`config.mk`:
```
export PLATFORM = asap7
export DESIGN_NAME = me_window_ctrl
export DESIGN_NICKNAME = d
export VERILOG_FILES = /design/src/rtl/me_window_ctrl.sv
export SDC_FILE = /design/constraint.sdc
export NUM_CORES = 1
export LEC_CHECK = 0
export BUFFER_PORTS_ARGS = -buffer_cell BUFx2_ASAP7_75t_R
export CORE_MARGIN = 1
export CORE_UTILIZATION = 40
export CORNER = BC
export DETAILED_ROUTE_END_ITERATION = 8
export PLACE_DENSITY = 0.69
export SLEW_MARGIN = 30
export SYNTH_ARGS = -nofsm -noshare
export SYNTH_HDL_FRONTEND = slang
export SYNTH_SLANG_ARGS = --single-unit
export TNS_END_PERCENT = 50
```
`constraint.sdc`:
```
# times in ps, capacitances in fF
create_clock -name clk_i -period 440 [get_ports clk_i]
set_input_delay 0 -clock clk_i [delete_from_list [all_inputs] [get_ports clk_i]]
set_output_delay 0 -clock clk_i [all_outputs]
set_load 0.5 [all_outputs]
```
`src/rtl/me_window_ctrl.sv`:
```
// Fetch sequencer for the motion-estimation reference-window shift buffer.
// Optional abort input enabled by defining ME_WIN_ABORT_EN.
module me_window_ctrl #(
   parameter int ADDR_W = 10,
   parameter int ROWS   = 8,
   parameter int SR_V   = 16,
   parameter int CY_W   = 4
) (
   input  logic              clk_i,
   input  logic              rst_i,
   input  logic              start_i,
   input  logic [ADDR_W-1:0] base_addr_i,
   input  logic [ADDR_W-1:0] stride_i,
   output logic              ref_req_o,
   output logic [ADDR_W-1:0] ref_addr_o,
   input  logic              ref_gnt_i,
`ifdef ME_WIN_ABORT_EN
   input  logic              abort_i,
`endif
   output logic              fifo_shift_o,
   output logic              win_valid_o,
   output logic [CY_W-1:0]   cand_y_o,
   output logic              busy_o,
   output logic              done_o
);

   localparam int N_ROWS = ROWS + SR_V - 1;
   localparam int RC_MIN = $clog2(N_ROWS + 1);
   localparam int RC_W   = (RC_MIN > CY_W) ? RC_MIN : CY_W;

   typedef enum logic [1:0] {
      S_IDLE  = 2'd0,
      S_FETCH = 2'd1,
      S_DRAIN = 2'd2
   } state_e;

   // Row index of the transfer whose data is being shifted in this cycle.
   typedef struct packed {
      logic            vld;
      logic [RC_W-1:0] row;
   } shift_tag_t;

   state_e              state_q, state_d;
   logic                req_q, req_d;
   logic [ADDR_W-1:0]   addr_q, addr_d;
   logic [ADDR_W-1:0]   stride_q, stride_d;
   logic [RC_W-1:0]     row_cnt_q, row_cnt_d;
   shift_tag_t          shift_tag_q, shift_tag_d;
   logic                win_q, win_d;
   logic [CY_W-1:0]     cand_q, cand_d;
   logic                busy_q, busy_d;
   logic                done_q, done_d;

   logic                xfer;
   logic                last_row;
   logic                abort_w;
   logic [RC_W-1:0]     cand_full;

`ifdef ME_WIN_ABORT_EN
   assign abort_w = abort_i;
`else
   assign abort_w = 1'b0;
`endif

   assign xfer      = req_q & ref_gnt_i;
   assign last_row  = (row_cnt_q == RC_W'(N_ROWS - 1));
   assign cand_full = shift_tag_q.row - RC_W'(ROWS - 1);

   always_comb begin
      state_d         = state_q;
      req_d           = req_q;
      addr_d          = addr_q;
      stride_d        = stride_q;
      row_cnt_d       = row_cnt_q;
      busy_d          = busy_q;
      done_d          = 1'b0;
      shift_tag_d.vld = xfer;
      shift_tag_d.row = row_cnt_q;
      win_d           = shift_tag_q.vld && (shift_tag_q.row >= RC_W'(ROWS - 1));
      cand_d          = win_d ? cand_full[CY_W-1:0] : '0;

      case (state_q)
         S_IDLE: begin
            // busy_q is still high in the done cycle, so a colliding start is dropped.
            if (start_i && !busy_q) begin
               state_d   = S_FETCH;
               req_d     = 1'b1;
               addr_d    = base_addr_i;
               stride_d  = stride_i;
               row_cnt_d = '0;
               busy_d    = 1'b1;
            end
         end
         S_FETCH: begin
            if (xfer) begin
               row_cnt_d = row_cnt_q + RC_W'(1);
               addr_d    = addr_q + stride_q;
            end
            if ((xfer && last_row) || abort_w) begin
               state_d = S_DRAIN;
               req_d   = 1'b0;
               addr_d  = '0;
            end
         end
         S_DRAIN: begin
            // Once no shift is outstanding, the last window is on the outputs now.
            if (!shift_tag_q.vld) begin
               state_d = S_IDLE;
               done_d  = 1'b1;
            end
         end
         default: begin
            state_d = S_IDLE;
            req_d   = 1'b0;
            addr_d  = '0;
         end
      endcase

      if (done_q) begin
         busy_d = 1'b0;
      end
   end

   always_ff @(posedge clk_i or negedge rst_i) begin
      if (!rst_i) begin
         state_q     <= S_IDLE;
         req_q       <= 1'b0;
         addr_q      <= '0;
         stride_q    <= '0;
         row_cnt_q   <= '0;
         shift_tag_q <= '0;
         win_q       <= 1'b0;
         cand_q      <= '0;
         busy_q      <= 1'b0;
         done_q      <= 1'b0;
      end else begin
         state_q     <= state_d;
         req_q       <= req_d;
         addr_q      <= addr_d;
         stride_q    <= stride_d;
         row_cnt_q   <= row_cnt_d;
         shift_tag_q <= shift_tag_d;
         win_q       <= win_d;
         cand_q      <= cand_d;
         busy_q      <= busy_d;
         done_q      <= done_d;
      end
   end

   assign ref_req_o    = req_q;
   assign ref_addr_o   = addr_q;
   assign fifo_shift_o = shift_tag_q.vld;
   assign win_valid_o  = win_q;
   assign cand_y_o     = cand_q;
   assign busy_o       = busy_q;
   assign done_o       = done_q;

endmodule
```
`asap7_excerpts/config.mk`:
```
# Excerpt of asap7/config.mk
# The design's config.mk overrides what is set with ?=.
export DONT_USE_CELLS          = *x1p*_ASAP7* *xp*_ASAP7*
export DONT_USE_CELLS          += SDF* ICG*
export IO_PLACER_H             ?= M4
export IO_PLACER_V             ?= M5
export PLACE_DENSITY ?= 0.60
export MIN_ROUTING_LAYER       ?= M2
export MIN_CLK_ROUTING_LAYER   ?= M4
export MAX_ROUTING_LAYER       ?= M7
```
`asap7_excerpts/tech.lef`:
```
# Excerpt of asap7/lef/asap7_tech_1x_201209.lef
LAYER M1
  TYPE ROUTING ;
  DIRECTION VERTICAL ;
  PITCH 0.036 ;
  WIDTH 0.018 ;
END M1
LAYER M2
  TYPE ROUTING ;
  DIRECTION HORIZONTAL ;
  WIDTH 0.018 ;
  PITCH 0.045 0.036 ;
END M2
LAYER M3
  TYPE ROUTING ;
  DIRECTION VERTICAL ;
  PITCH 0.036 ;
  WIDTH 0.018 ;
END M3
LAYER M4
  TYPE ROUTING ;
  DIRECTION HORIZONTAL ;
  PITCH 0.048 ;
  WIDTH 0.024 ;
END M4
LAYER M5
  TYPE ROUTING ;
  DIRECTION VERTICAL ;
  PITCH 0.048 ;
  WIDTH 0.024 ;
END M5
LAYER M6
  TYPE ROUTING ;
  DIRECTION HORIZONTAL ;
  PITCH 0.064 ;
  WIDTH 0.032 ;
END M6
LAYER M7
  TYPE ROUTING ;
  DIRECTION VERTICAL ;
  PITCH 0.064 ;
  WIDTH 0.032 ;
  TYPE ROUTING ;
  DIRECTION VERTICAL ;
END M7
# Excerpt of asap7/lef/asap7sc7p5t_28_R_1x_220121a.lef
SITE asap7sc7p5t
  CLASS CORE ;
  SIZE 0.054 BY 0.270 ;
END asap7sc7p5t
```
`asap7_excerpts/setRC.tcl`:
```
# Excerpt of asap7/setRC.tcl
# Resistance in kohm and capacitance in fF, per um of wire. Final timing uses extracted values instead.
set_layer_rc -layer M2 -resistance 4.62311E-02 -capacitance 1.84542E-01
set_layer_rc -layer M3 -resistance 3.63251E-02 -capacitance 1.53955E-01
set_layer_rc -layer M4 -resistance 2.03083E-02 -capacitance 1.89434E-01
set_layer_rc -layer M5 -resistance 1.93005E-02 -capacitance 1.71593E-01
set_layer_rc -layer M6 -resistance 1.18619E-02 -capacitance 1.76146E-01
set_layer_rc -layer M7 -resistance 1.25311E-02 -capacitance 1.47030E-01
set_wire_rc -signal -resistance 3.23151E-02 -capacitance 1.73323E-01
set_wire_rc -clock -resistance 5.13971E-02 -capacitance 1.44549E-01
```
`asap7_excerpts/cells.lib`:
```
/* Excerpt of the cell library that the flow read, with its values unchanged. Cells: for some kinds
   of gate, the type with the most total area after synthesis of run 1. It also covers part of the
   worst setup path after synthesis of run 1. Delay tables are given for some arcs of that path.
   Units and nominal conditions, the same in each file, are given once. Other cells, attributes and
   tables are omitted. */
/* asap7/lib/NLDM/asap7sc7p5t_OA_RVT_FF_nldm_211120.lib.gz */
library (asap7sc7p5t_OA_RVT_FF_nldm_211120) {
  delay_model : table_lookup;
  capacitive_load_unit (1,ff);
  leakage_power_unit : "1pW";
  time_unit : "1ps";
  voltage_unit : "1V";
  input_threshold_pct_fall : 50;
  input_threshold_pct_rise : 50;
  nom_temperature : 0;
  nom_voltage : 0.77;
  output_threshold_pct_fall : 50;
  output_threshold_pct_rise : 50;
  slew_lower_threshold_pct_fall : 10;
  slew_lower_threshold_pct_rise : 10;
  slew_upper_threshold_pct_fall : 90;
  slew_upper_threshold_pct_rise : 90;
  operating_conditions (PVT_0P77V_0C) {
    process : 1;
    temperature : 0;
    voltage : 0.77;
  }
  lu_table_template (delay_template_7x7_x1) {
    variable_1 : input_net_transition;
    variable_2 : total_output_net_capacitance;
  }
  cell (OA21x2_ASAP7_75t_R) {
    area : 0.10206;
    pin (Y) {
      direction : output;
      function : "(A1 * B) + (A2 * B)";
      max_capacitance : 92.16;
      timing () {
        related_pin : "A1";
        timing_sense : positive_unate;
        timing_type : combinational;
        cell_rise (delay_template_7x7_x1) {
          index_1 ("5, 10, 20, 40, 80, 160, 320");
          index_2 ("1.44, 2.88, 5.76, 11.52, 23.04, 46.08, 92.16");
          values ( \
            "15.7801, 18.3333, 22.7067, 30.6648, 46.0091, 76.4574, 137.218", \
            "17.2546, 19.8084, 24.1784, 32.1385, 47.4927, 77.9388, 138.706", \
            "20.0816, 22.6091, 26.9702, 34.9336, 50.287, 80.7305, 141.501", \
            "24.225, 26.8158, 31.2289, 39.2793, 54.6635, 85.1009, 145.87", \
            "29.7245, 32.3504, 36.7253, 44.8101, 60.2376, 90.7811, 151.581", \
            "36.7667, 39.6099, 44.1351, 52.1451, 67.4722, 97.9856, 158.933", \
            "45.6464, 48.9037, 53.8097, 61.9531, 77.3175, 107.738, 168.625" \
          );
        }
      }
    }
    pin (A1) {
      direction : input;
      capacitance : 0.618357;
    }
    pin (A2) {
      direction : input;
      capacitance : 0.64849;
    }
    pin (B) {
      direction : input;
      capacitance : 0.636321;
    }
  }
}
/* asap7/lib/NLDM/asap7sc7p5t_SIMPLE_RVT_FF_nldm_211120.lib.gz */
library (asap7sc7p5t_SIMPLE_RVT_FF_nldm_250407) {
  lu_table_template (delay_template_7x7) {
    variable_1 : input_net_transition;
    variable_2 : total_output_net_capacitance;
  }
  cell (NOR2x1_ASAP7_75t_R) {
    area : 0.08748;
    cell_leakage_power : 45.8729;
    leakage_power () {
      value : 45.8729;
    }
    pin (Y) {
      direction : output;
      function : "(!A * !B)";
      max_capacitance : 46.08;
      timing () {
        related_pin : "A";
        timing_sense : negative_unate;
        timing_type : combinational;
        cell_fall (delay_template_7x7) {
          index_1 ("5, 10, 20, 40, 80, 160, 320");
          index_2 ("0.72, 1.44, 2.88, 5.76, 11.52, 23.04, 46.08");
          values ( \
            "6.96654, 8.75091, 12.1944, 18.948, 32.341, 59.0431, 112.399", \
            "8.47459, 10.2766, 13.7406, 20.5226, 33.9263, 60.629, 113.963", \
            "10.7685, 13.0528, 16.8839, 23.7075, 37.1277, 63.8568, 117.242", \
            "13.8616, 16.8677, 21.8466, 29.9675, 43.6113, 70.3589, 123.718", \
            "18.0619, 21.9238, 28.4973, 39.1519, 55.9191, 83.3349, 136.721", \
            "23.8376, 28.8276, 37.3514, 51.4132, 73.4674, 107.691, 162.808", \
            "31.9482, 38.4618, 49.5851, 67.7862, 96.8577, 141.957, 211.3" \
          );
        }
      }
    }
    pin (A) {
      direction : input;
      capacitance : 1.08944;
    }
    pin (B) {
      direction : input;
      capacitance : 1.10419;
    }
  }
  cell (XOR2x2_ASAP7_75t_R) {
    area : 0.16038;
    cell_leakage_power : 157.72;
    leakage_power () {
      value : 157.72;
    }
    pin (Y) {
      direction : output;
      function : "(A * !B) + (!A * B)";
      max_capacitance : 92.16;
      timing () {
        related_pin : "B";
        timing_sense : non_unate;
        timing_type : combinational;
        cell_rise (delay_template_7x7) {
          index_1 ("5, 10, 20, 40, 80, 160, 320");
          index_2 ("1.44, 2.88, 5.76, 11.52, 23.04, 46.08, 92.16");
          values ( \
            "23.7563, 26.3745, 30.8549, 38.8895, 54.2573, 84.6917, 145.422", \
            "25.3921, 28.0178, 32.4869, 40.5247, 55.8974, 86.3347, 147.082", \
            "28.3523, 30.9757, 35.4471, 43.4804, 58.8523, 89.293, 150.045", \
            "32.7811, 35.3928, 39.8584, 47.8967, 63.2699, 93.7107, 154.458", \
            "39.2371, 41.8523, 46.3264, 54.3679, 69.7531, 100.177, 160.907", \
            "48.7828, 51.403, 55.8866, 63.9474, 79.327, 109.777, 170.522", \
            "63.5591, 66.2051, 70.6985, 78.7952, 94.2042, 124.651, 185.44" \
          );
        }
      }
    }
    pin (A) {
      direction : input;
      capacitance : 0.995826;
    }
    pin (B) {
      direction : input;
      capacitance : 1.08174;
    }
  }
}
/* asap7/lib/NLDM/asap7sc7p5t_SEQ_RVT_FF_nldm_220123.lib */
library (asap7sc7p5t_SEQ_RVT_FF_nldm_220123) {
  cell (DFFASRHQNx1_ASAP7_75t_R) {
    area : 0.37908;
    leakage_power () {
      value : 190.671;
    }
    pin (QN) {
      direction : output;
      function : "IQN";
      max_capacitance : 46.08;
    }
    pin (CLK) {
      direction : input;
      capacitance : 0.503152;
    }
    pin (D) {
      direction : input;
      capacitance : 0.623429;
    }
    pin (RESETN) {
      direction : input;
      capacitance : 0.802909;
    }
    pin (SETN) {
      direction : input;
      capacitance : 1.16446;
    }
    ff (IQN,IQNN) {
      clear : "!SETN";
      clocked_on : "CLK";
      next_state : "!D";
      preset : "!RESETN";
    }
  }
}
```
* Cells and area after synthesis of run 1, for the excerpt's cell types
Cells by type:
- DFFASRHQNx1 | count 41, total area 15.542 um2
- XOR2x2 | count 11, total area 1.764 um2
- NOR2x1 | count 19, total area 1.662 um2
- OA21x2 | count 8, total area 0.816 um2
- types not in the excerpt (33) | count 163, total area 15.528 um2
- all cells | count 242, total area 35.313 um2

* Cell delays on the worst setup path before layout of run 1
Ideal clock, no wire load.
Start of the path: kind register to register, launch clock arrival 0.0 ps
Arcs:
- DFFASRHQNx1 | timing arc CLK->QN, edge in and out rise->rise, slew at the input 0.0 ps, fanout 5, load 4.03 fF, cell delay 48.6 ps, arrival at the output 48.6 ps
- NOR2x1 | timing arc A->Y, edge in and out rise->fall, slew at the input 34.0 ps, fanout 1, load 1.65 fF, cell delay 16.4 ps, arrival at the output 65.0 ps
- FAx1 | timing arc CI->CON, edge in and out fall->rise, slew at the input 18.3 ps, fanout 2, load 2.16 fF, cell delay 25.2 ps, arrival at the output 90.2 ps
- MAJx2 | timing arc C->Y, edge in and out rise->rise, slew at the input 40.7 ps, fanout 1, load 1.07 fF, cell delay 22.5 ps, arrival at the output 112.7 ps
- MAJx2 | timing arc C->Y, edge in and out rise->rise, slew at the input 8.8 ps, fanout 2, load 1.62 fF, cell delay 18.3 ps, arrival at the output 131.0 ps
- OA21x2 | timing arc A1->Y, edge in and out rise->rise, slew at the input 10.3 ps, fanout 2, load 1.73 fF, cell delay 17.9 ps, arrival at the output 148.9 ps
- XOR2x2 | timing arc B->Y, edge in and out rise->rise, slew at the input 9.6 ps, fanout 2, load 1.60 fF, cell delay 25.5 ps, arrival at the output 174.4 ps
- AO32x1 | timing arc A3->Y, edge in and out rise->rise, slew at the input 9.5 ps, fanout 1, load 0.62 fF, cell delay 17.4 ps, arrival at the output 191.8 ps
- AO22x2 | timing arc A2->Y, edge in and out rise->rise, slew at the input 9.5 ps, fanout 1, load 0.62 fF, cell delay 16.7 ps, arrival at the output 208.5 ps
At the end point: arrival time 208.5 ps, data required time 425.3 ps, setup slack 216.8 ps

==> results of run 1 <==
[cells in the mapped netlist, types with 3 or more instances]
cell and n:
INVx1 35, MAJx2 5, AO21x1 16, OR2x2 4
OA22x2 4, AO22x2 5, AO221x1 3, OA211x2 6
XOR2x2 11, XNOR2x2 6, OA21x2 8, DFFASRHQNx1 41
AND3x1 12, AO32x1 5, AND2x2 9, AOI21x1 3
OAI22x1 3, OAI21x1 8, BUFx2 4, NAND2x1 9
OR3x1 7, NOR2x1 19
[critical path: cells and delay by family (launching register included)]
kind | cells | cell delay (ps)
AOI/OAI and AO/OA | 2 | 54
DFF | 1 | 64
and+or+nand+nor | 2 | 107
[sequential cells by signal, summed over array words and instances, names as in the netlist]
name and cells:
done_o 1, stride_q 10, shift_tag_q 5, win_valid_o 1, fifo_shift_o 1, ref_addr_o 10, state_q 2, cand_y_o 4
ref_req_o 1, busy_o 1, row_cnt_q 5
[cells by family after synthesis]
| family | share of synthesized area |
|---|---|
| buffers and inverters | 0.0706 |
| adder cells (fa/ha/maj) | 0.0244 |
| AO/OA/AOI/OAI | 0.207 |
| other | 0.00124 |
| flip-flops | 0.440 |
| XOR/XNOR | 0.0772 |
| AND/OR/NAND/NOR | 0.179 |
[area by class of cell]
type / count / area (um2) / share of cell area
clock inverter: 3 / 0.248 / 0.00543
inverter: 38 / 1.76 / 0.0387
tie: 41 / 1.79 / 0.0393
multi-input combinational: 155 / 17.2 / 0.378
clock buffer: 5 / 0.365 / 0.00799
timing repair buffer: 92 / 6.71 / 0.147
sequential: 41 / 15.5 / 0.341
tap: 68 / 1.98 / 0.0435
[cell usage in the layout (no fill, tap or decap), types with 2 or more instances in the layout]
cell type and instances:
AND2x2 9, AND3x1 12, AO21x1 16, AO221x1 3, AO22x2 5, AO32x1 5
AOI21x1 3, BUFx2 97, DFFASRHQNx1 41, INVx1 35, INVx3 2, INVx4 2
MAJx2 5, NAND2x1 9, NOR2x1 19, OA211x2 6, OA21x2 8, OA22x2 4
OAI21x1 8, OAI22x1 3, OR2x2 4, OR3x1 7, OR4x1 2, OR5x1 2
TIEHIx1 41, XNOR2x2 6, XOR2x2 11
[how the worst max path moves through the flow]
stage                     to   startpoint  slack [ps]
2_1_floorplan  ref_addr_o[6]  stride_q[0]         217
3_3_place_gp    row_cnt_q[4]   state_q[1]         207
3_5_place_dp    row_cnt_q[3]   state_q[1]         202
4_1_cts         row_cnt_q[4]   state_q[1]         198
5_1_grt         row_cnt_q[4]   state_q[1]         189
6_report        row_cnt_q[4]   state_q[1]         196
[metal layers]
metal	vias up	GRT usage	share of wire
M1	1043	-	-
M3	130	0.132	0.46
M5	0	0.0278	0.052
M4	28	0.0169	0.095
M7	-	0	0
M2	1421	0.152	0.39
M6	0	0	0
[power by group]
group | switching, W | internal, W | leakage [nW]
Clock | 0.0000516 | 0.0000202 | 0.397
Combinational | 0.000249 | 0.000328 | 16.9
Sequential | 0.0000884 | 0.000215 | 4.58
[metrics by stage]
step	setup slack [ps]	cell area [um2]	hold slack [ps]
2_1_floorplan	217	37.1	-16.9
3_3_place_gp	207	41.4	14.8
3_5_place_dp	202	41.4	14.9
4_1_cts	198	45.6	1.90
5_1_grt	189	45.6	2.57
6_report	196	45.6	1.14
[repair_timing]
item / in CTS / in global routing
hold buffers: 50 / 0
hold endpoints to repair: 61 / 0
setup buffers: 0 / 0
==> impl_metrics.yaml, run 1 <==
die:
  die_w_um: 11.4
  start_util: 0.412
  dieArea_um2: 130
  dieHeight_um: 11.4
  core_area_um2: 85.8
  ios: 43
  rows: 34
finish:
  diodes: 0
  fill_cells: 483
  final_layout_size_suffix_gt1_frac: 0.437
  fin_nets: 399
  utilization: 0.532
  area_growth_syn_to_layout_pct: 29.2
  final_cells: 443
global_route:
  grt-ovfl-total: 0
  grt_max_degree: 42
  grt_pass1_wl_um: 1120
  grt_pass1_vias: 2520
  track_usage: 0.0672
worst_setup_path:
  crit_chain: "AND2x2 > AND3x1 > AO21x1 > OAI22x1"
  reg2reg_depth: 4
  cp_max_fo: 26
  max_stage_delay_ps: 74
  endpoint_kind: "flip-flop"
  timing.rr.end: "row_cnt_q[4]"
  required_ps: 467
  r2r_setup_slack_ps: 196
  worstPathArrival_ps: 271
  critical_path_class: "flip-flop to flip-flop"
  cp_slowest_cell: "AND3x1"
  rr_startpoint: "state_q[1]"
  startpoint_type: "flip-flop"
cts:
  clkLatencyLatePin_ps: 41
  clk_pin_slew_worst_paths_ps: 30
  cts_resized: 0
  htreeDepth: 2
  cts_buffer_depth: 2
  cts_sinks: 41
  cts_tree: "done"
  cts_root_buffer: "BUFx2"
  numCtsBuffers: 5
logic_synthesis:
  synthArstFlopShare: 1.00
  synth_top_area_share: 0.440
  synth_cells: 242
  yosysTopAreaCell: "DFFASRHQNx1"
  syn_area_um2: 35.3
  synth_area_leaders: "DFFASRHQNx1 (44%), XOR2x2 (5.0%), NOR2x1 (4.7%)"
  synth.distinct_cells: 37
  yosysSeqAreaShare: 0.440
  synth_flop_cell: "DFFASRHQNx1"
  ys_ff_latch: 41
  avgSynthCellArea_um2: 0.146
  ys_warn_count: 1
sta:
  fin_skew_ps: 4.25
  fmax_ghz: 4.10
  final_hold_viol_count: 0
  drv_slew: 0
  fin_tns_setup_ps: 0
  worst_pin_slew_ps: 171
  setup_viol: 0
  post-route-period-util: 0.555
  relSlewSlack: 0.467
  rsz0062_at_grt: "no"
  min_period_ps: 244
detailed_routing:
  drtPass1Iterations: 4
  vias: 2622
  vias_per_cell: 5.92
  wirelength_um: 677
  wl_m4_um: 64
  drt_iter0_drc: 72
  ant_nets: 0
  m3WireLength_um: 313
  m2Wirelength_um: 262
  routedWlPerCell_um: 1.53
  drc: 0
min_path:
  hold_class: "input pin to asynchronous set/reset pin"
flow_run:
  cap_viol_max_count: 0
pwr:
  total_power_w: 0.000952
  p_leak_nw: 21.8
  powerDensity_nw_per_um2: 20900
  peakVddDrop_uv: 5080
place:
  dp.final_hpwl_um: 493
  dp.cells: 385
  gp_congestion: 0.539
  io_buffers: 42
run_status:
  status: "completed"
Note: power is estimated with default switching activity, not from simulation.
==> run 2, diff against run 1 <==
Settings changed: PLACE_DENSITY 0.69 to 0.71.
Clock period 440 ps to 200 ps, I/O delays scaled along.
==> run 2 against run 1 <==
Compared with the run above: the run now ends with negative setup slack unresolved; highest routed layer unchanged; worst hold slack got worse by 0.25 ps; sequential power increased by 100%; maximum frequency increased by 10%; critical path type unchanged; power increased by 140%.
==> impl_metrics.yaml, run 2 (synthesized netlist as in run 1, its figures left out) <==
worst_setup_path:
  cp_max_fo: 2
  rr_startpoint: "ref_addr_o[0]"
  cp_slowest_cell: "DFFASRHQNx1"
  critPathMostFrequentCell: "MAJx2"
  startpoint_type: "flip-flop"
  crit_chain: "NOR2x1 > FAx1 > MAJx2 > MAJx2 > OA21x2 > XOR2x2 > AO32x1 > AO22x2"
  max_stage_delay_ps: 50
  worstPathArrival_ps: 250
  endpoint_kind: "flip-flop"
  critical_path_class: "flip-flop to flip-flop"
  r2r_setup_slack_ps: -21
  timing.rr.end: "ref_addr_o[6]"
  required_ps: 229
  reg2reg_depth: 8
cts:
  htreeDepth: 2
  cts_buffer_depth: 2
  cts_sinks: 41
  cts_tree: "done"
  clk_pin_slew_worst_paths_ps: 31
  numCtsBuffers: 5
  cts_root_buffer: "BUFx2"
  clkLatencyLatePin_ps: 41
die:
  dieArea_um2: 130
  rows: 34
  start_util: 0.412
  die_w_um: 11.4
  core_area_um2: 85.8
  ios: 43
  dieHeight_um: 11.4
pwr:
  total_power_w: 0.00225
  switching_share: 0.400
  intPower_w: 0.00135
  peakVddDrop_uv: 10500
  p_switching_w: 0.000899
  p_leak_nw: 24.3
  combPwrFrac: 0.655
  seqPwrFrac: 0.273
  powerDensity_nw_per_um2: 46700
  clkPwrFrac: 0.071
detailed_routing:
  drtPass1Iterations: 3
  wirelength_um: 717
  drt_iter0_drc: 88
  vias_per_cell: 5.98
  routedWlPerCell_um: 1.53
  ant_nets: 0
  vias: 2809
  drc: 0
place:
  dp.final_hpwl_um: 525
  io_buffers: 42
  gp_congestion: 0.525
global_route:
  grt-ovfl-total: 0
  grt_pass1_vias: 2659
  track_usage: 0.0720
  grt_max_degree: 42
  grt_pass1_wl_um: 1180
sta:
  worst_pin_slew_ps: 138
  min_period_ps: 221
  final_hold_viol_count: 0
  hold_ws_ps: 0.895
  setup_viol: 5
  fmax_ghz: 4.52
  rsz0062_at_grt: "yes"
  relSlewSlack: 0.567
  drv_slew: 0
  finalWorstSetupSlack_ps: -21.3
  fin_skew_ps: 4.48
  post-route-period-util: 1.11
finish:
  fin_nets: 426
  diodes: 0
  fill_cells: 496
  final_layout_size_suffix_gt1_frac: 0.478
  mostFrequentLayoutCell: "BUFx2"
  mostFrequentLayoutCells: "BUFx2 (97), DFFASRHQNx1 (41), TIEHIx1 (41)"
  area_growth_syn_to_layout_pct: 36.2
min_path:
  hold_class: "input pin to asynchronous set/reset pin"
run_status:
  status: "complete, but fails checks"
  violations: "negative setup slack"
flow_run:
  cap_viol_max_count: 0
run 2: changes by cell type in the layout (fill, tap and decap cells not counted):
cell	delta
BUFx3	+26
INVx4	+1
INVx2	+1
BUFx6f	+1
INVx1	-1
INVx3	-1
run 2: power by group through the flow:
stage               logic, W  clock network [W]  registers [W]
floorplan            0.00110                  0       0.000639
global placement     0.00137                  0       0.000623
detailed placement   0.00138                  0       0.000626
CTS                  0.00147           0.000164       0.000614
global route         0.00153           0.000172       0.000625
finish               0.00147           0.000161       0.000614
run 2: layout make-up:
type	count	area (um2)	share of cell area
multi-input combinational	155	17.2	0.358
sequential	41	15.5	0.323
timing repair buffer	119	9.13	0.190
tap	68	1.98	0.0412
tie	41	1.79	0.0373
inverter	38	1.78	0.0370
clock buffer	5	0.365	0.00758
clock inverter	3	0.262	0.00546
run 2: what timing repair did:
item,4_1_cts,5_1_grt
endpoints found under the setup margin,5,6
setup buffers,3,0
hold endpoints to repair,61,0
hold buffers,50,0
pin swaps,5,0
gates resized for setup,1,0
run 2: how the worst max path moves through the flow:
stage,from,end,slack (ps)
2_1_floorplan,stride_q[0],ref_addr_o[6],-23
5_1_grt,stride_q[0],ref_addr_o[6],-29
3_5_place_dp,stride_q[1],ref_addr_o[6],-26
3_3_place_gp,stride_q[1],ref_addr_o[6],-24
4_1_cts,stride_q[0],ref_addr_o[6],-21
6_report,ref_addr_o[0],ref_addr_o[6],-21
run 2: critical path, delay by kind of cell, from the launching register on:
family	cells	cell delay [ps]
adder cells (fa/ha/maj)	3	65
flip-flops	1	50
AO/OA/AOI/OAI	3	54
XOR/XNOR	1	26
AND/OR/NAND/NOR	1	13
run 2: per-layer routing:
metal  vias up  wire [um]  GRT usage
M1        1097          -          -
M2        1548        260      0.154
M3         133        363      0.149
M4          31         62     0.0208
M5           0         31     0.0268
M6           0          0          0
M7           -          0          0
run 2: stage by stage:
step	std cells	utilization	TNS, ps	setup slack (ps)	area [um2]
6_report	470	0.561	-54.3	-21.3	48.1
5_1_grt	470	0.561	-87.4	-28.9	48.1
4_1_cts	470	0.561	-53.8	-21.1	48.1
3_5_place_dp	409	0.508	-59.1	-26.2	43.5
3_3_place_gp	409	0.508	-54.0	-24.4	43.5
2_1_floorplan	282	-	-39.2	-23.2	37.1
==> run 3, diff against run 2 <==
Settings changed: BUFFER_PORTS_ARGS -buffer_cell BUFx2_ASAP7_75t_R to -buffer_cell BUFx4_ASAP7_75t_R, CAP_MARGIN set to 20, CORE_ASPECT_RATIO set to 2.
==> run 3 against run 2 <==
Compared with the run above: clock power up 42%; the run ends with negative hold slack, negative setup slack unresolved; largest power group unchanged; sequential power up 1%; core utilization up 3.6 points; cell area up 5.9%; worst hold slack worse by 3.4 ps; register-to-register slack better by 4 ps; largest cell class unchanged.
==> impl_metrics.yaml, run 3 (synthesized netlist as in run 1, its figures left out) <==
worst_setup_path:
  r2r_setup_slack_ps: -18
  startpoint_type: "flip-flop"
  critPathMostFrequentCell: "MAJx2"
  cp_max_fo: 2
  crit_path_start: "stride_q[0]"
  crit_cells: 8
  crit_chain: "NOR2x1 > FAx1 > MAJx2 > MAJx2 > OA21x2 > XOR2x2 > AO32x1 > AO22x2"
  reg2reg_depth: 8
  rr_startpoint: "stride_q[0]"
  timing.rr.end: "ref_addr_o[6]"
  cp_slowest_cell: "DFFASRHQNx1"
  worstPathArrival_ps: 248
  path_delay_family: "adder cells"
  required_ps: 231
  cp-endpoint: "ref_addr_o[6]"
  cp_num_buf_inv: 0
  endpoint_kind: "flip-flop"
  max_stage_delay_ps: 47
  critical_path_class: "flip-flop to flip-flop"
cts:
  cts_root_buffer: "BUFx4"
  cts_tree: "done"
  numCtsBuffers: 5
  htreeDepth: 2
  cts_sinks: 41
  cts_buffer_depth: 2
  clk_pin_slew_worst_paths_ps: 18
  clkLatencyLatePin_ps: 43
sta:
  hold_ws_ps: -2.52
  fin_skew_ps: 2.70
  worst_pin_slew_ps: 161
  final_hold_viol_count: 1
  drv_slew: 0
  fmax_ghz: 4.59
  post-route-period-util: 1.09
  finalWorstSetupSlack_ps: -17.7
  rsz0062_at_grt: "yes"
  setup_viol: 5
  min_period_ps: 218
  relSlewSlack: 0.498
run_status:
  violations: "negative hold slack, negative setup slack"
  status: "complete, but fails checks"
global_route:
  grt_max_degree: 42
  grt_pass1_vias: 2797
  grt_pass1_wl_um: 1220
  track_usage: 0.0734
  grt-ovfl-total: 0
finish:
  diodes: 0
  area_growth_syn_to_layout_pct: 44.3
  seqCellArea_um2: 15.5
  multi_input_area_um2: 17.2
  fill_cells: 463
  fin_nets: 430
  final_area_um2: 50.9
  mostFrequentLayoutCells: "BUFx4 (47), BUFx2 (47), DFFASRHQNx1 (41), TIEHIx1 (41), INVx1 (34)"
  final_layout_size_suffix_gt1_frac: 0.483
die:
  rows: 48
  dieArea_um2: 132
  ios: 43
  dieHeight_um: 15.3
  die_w_um: 8.64
  core_area_um2: 85.4
  start_util: 0.414
pwr:
  p_switching_w: 0.000906
  combPwrFrac: 0.648
  intPower_w: 0.00150
  seqPwrFrac: 0.257
  powerDensity_nw_per_um2: 47300
  switching_share: 0.376
  p_leak_nw: 26.5
  total_power_w: 0.00241
  clkPwrFrac: 0.095
  peakVddDrop_uv: 10700
detailed_routing:
  routedWlPerCell_um: 1.51
  drc: 0
  wirelength_um: 756
  m2Wirelength_um: 247
  m3WireLength_um: 431
  vias_per_cell: 5.57
  drtPass1Iterations: 2
  ant_nets: 0
  wl_m4_um: 42
  drt_iter0_drc: 44
  vias: 2795
place:
  io_buffers: 42
  gp_congestion: 0.520
  place_area_um2: 46.3
  dp.final_hpwl_um: 573
min_path:
  hold_class: "input pin to asynchronous set/reset pin"
flow_run:
  cap_viol_max_count: 0
run 3: timing repair:
action	in CTS	in global routing
setup buffers	1	1
endpoints found under the setup margin	3	6
hold endpoints to repair	61	0
hold buffers	47	0
resized for setup	2	0
pin swaps	5	1
run 3: cell type report:
cell class | count | share of cell area
multi-input combinational | 155 | 0.338
sequential | 41 | 0.305
timing repair buffer | 123 | 0.212
tap | 96 | 0.0550
tie | 41 | 0.0352
inverter | 38 | 0.0349
clock buffer | 7 | 0.0180
clock inverter | 1 | 0.00200
run 3: routing by layer:
| layer | vias to the layer above | GRT usage | share of wire |
|---|---|---|---|
| M1 | 1105 | - | - |
| M2 | 1544 | 0.127 | 0.33 |
| M3 | 115 | 0.177 | 0.57 |
| M4 | 31 | 0.0176 | 0.056 |
| M5 | 0 | 0.0311 | 0.045 |
| M6 | 0 | 0 | 0 |
| M7 | - | 0 | 0 |
run 3: tightest hold or removal path, delay by kind of cell:
kind	cells	cell delay [ps]
buffers and inverters	3	70
run 3: how the worst min path moves through the flow:
stage	from	to	slack, ps	cells past startpoint
after global placement	rst_i	stride_q[7]	14	1
after floorplan	rst_i	busy_o	-17	0
after global routing	rst_i	stride_q[6]	0.07	3
after CTS	base_addr_i[1]	ref_addr_o[1]	0.02	4
final	rst_i	stride_q[6]	-3	3
after detailed placement	rst_i	stride_q[6]	14	1
run 3: power by group through the flow:
stage | clock (W) | sequential [W] | combinational, W
2_1_floorplan | 0 | 0.000639 | 0.00110
3_3_place_gp | 0 | 0.000624 | 0.00147
3_5_place_dp | 0 | 0.000627 | 0.00148
4_1_cts | 0.000231 | 0.000621 | 0.00155
5_1_grt | 0.000239 | 0.000630 | 0.00162
6_report | 0.000228 | 0.000620 | 0.00156
run 3: metrics by stage:
stage          instances  setup slack, ps  hold WS [ps]  TNS, ps   util
2_1_floorplan        282            -23.2         -16.9    -39.2      -
4_1_cts              501            -18.6        0.0248    -46.0  0.596
5_1_grt              502            -24.5        0.0657    -75.9  0.597
3_5_place_dp         445            -17.0          13.7    -31.4  0.542
3_3_place_gp         445            -15.4          13.7    -26.9  0.542
6_report             502            -17.7         -2.52    -46.1  0.597
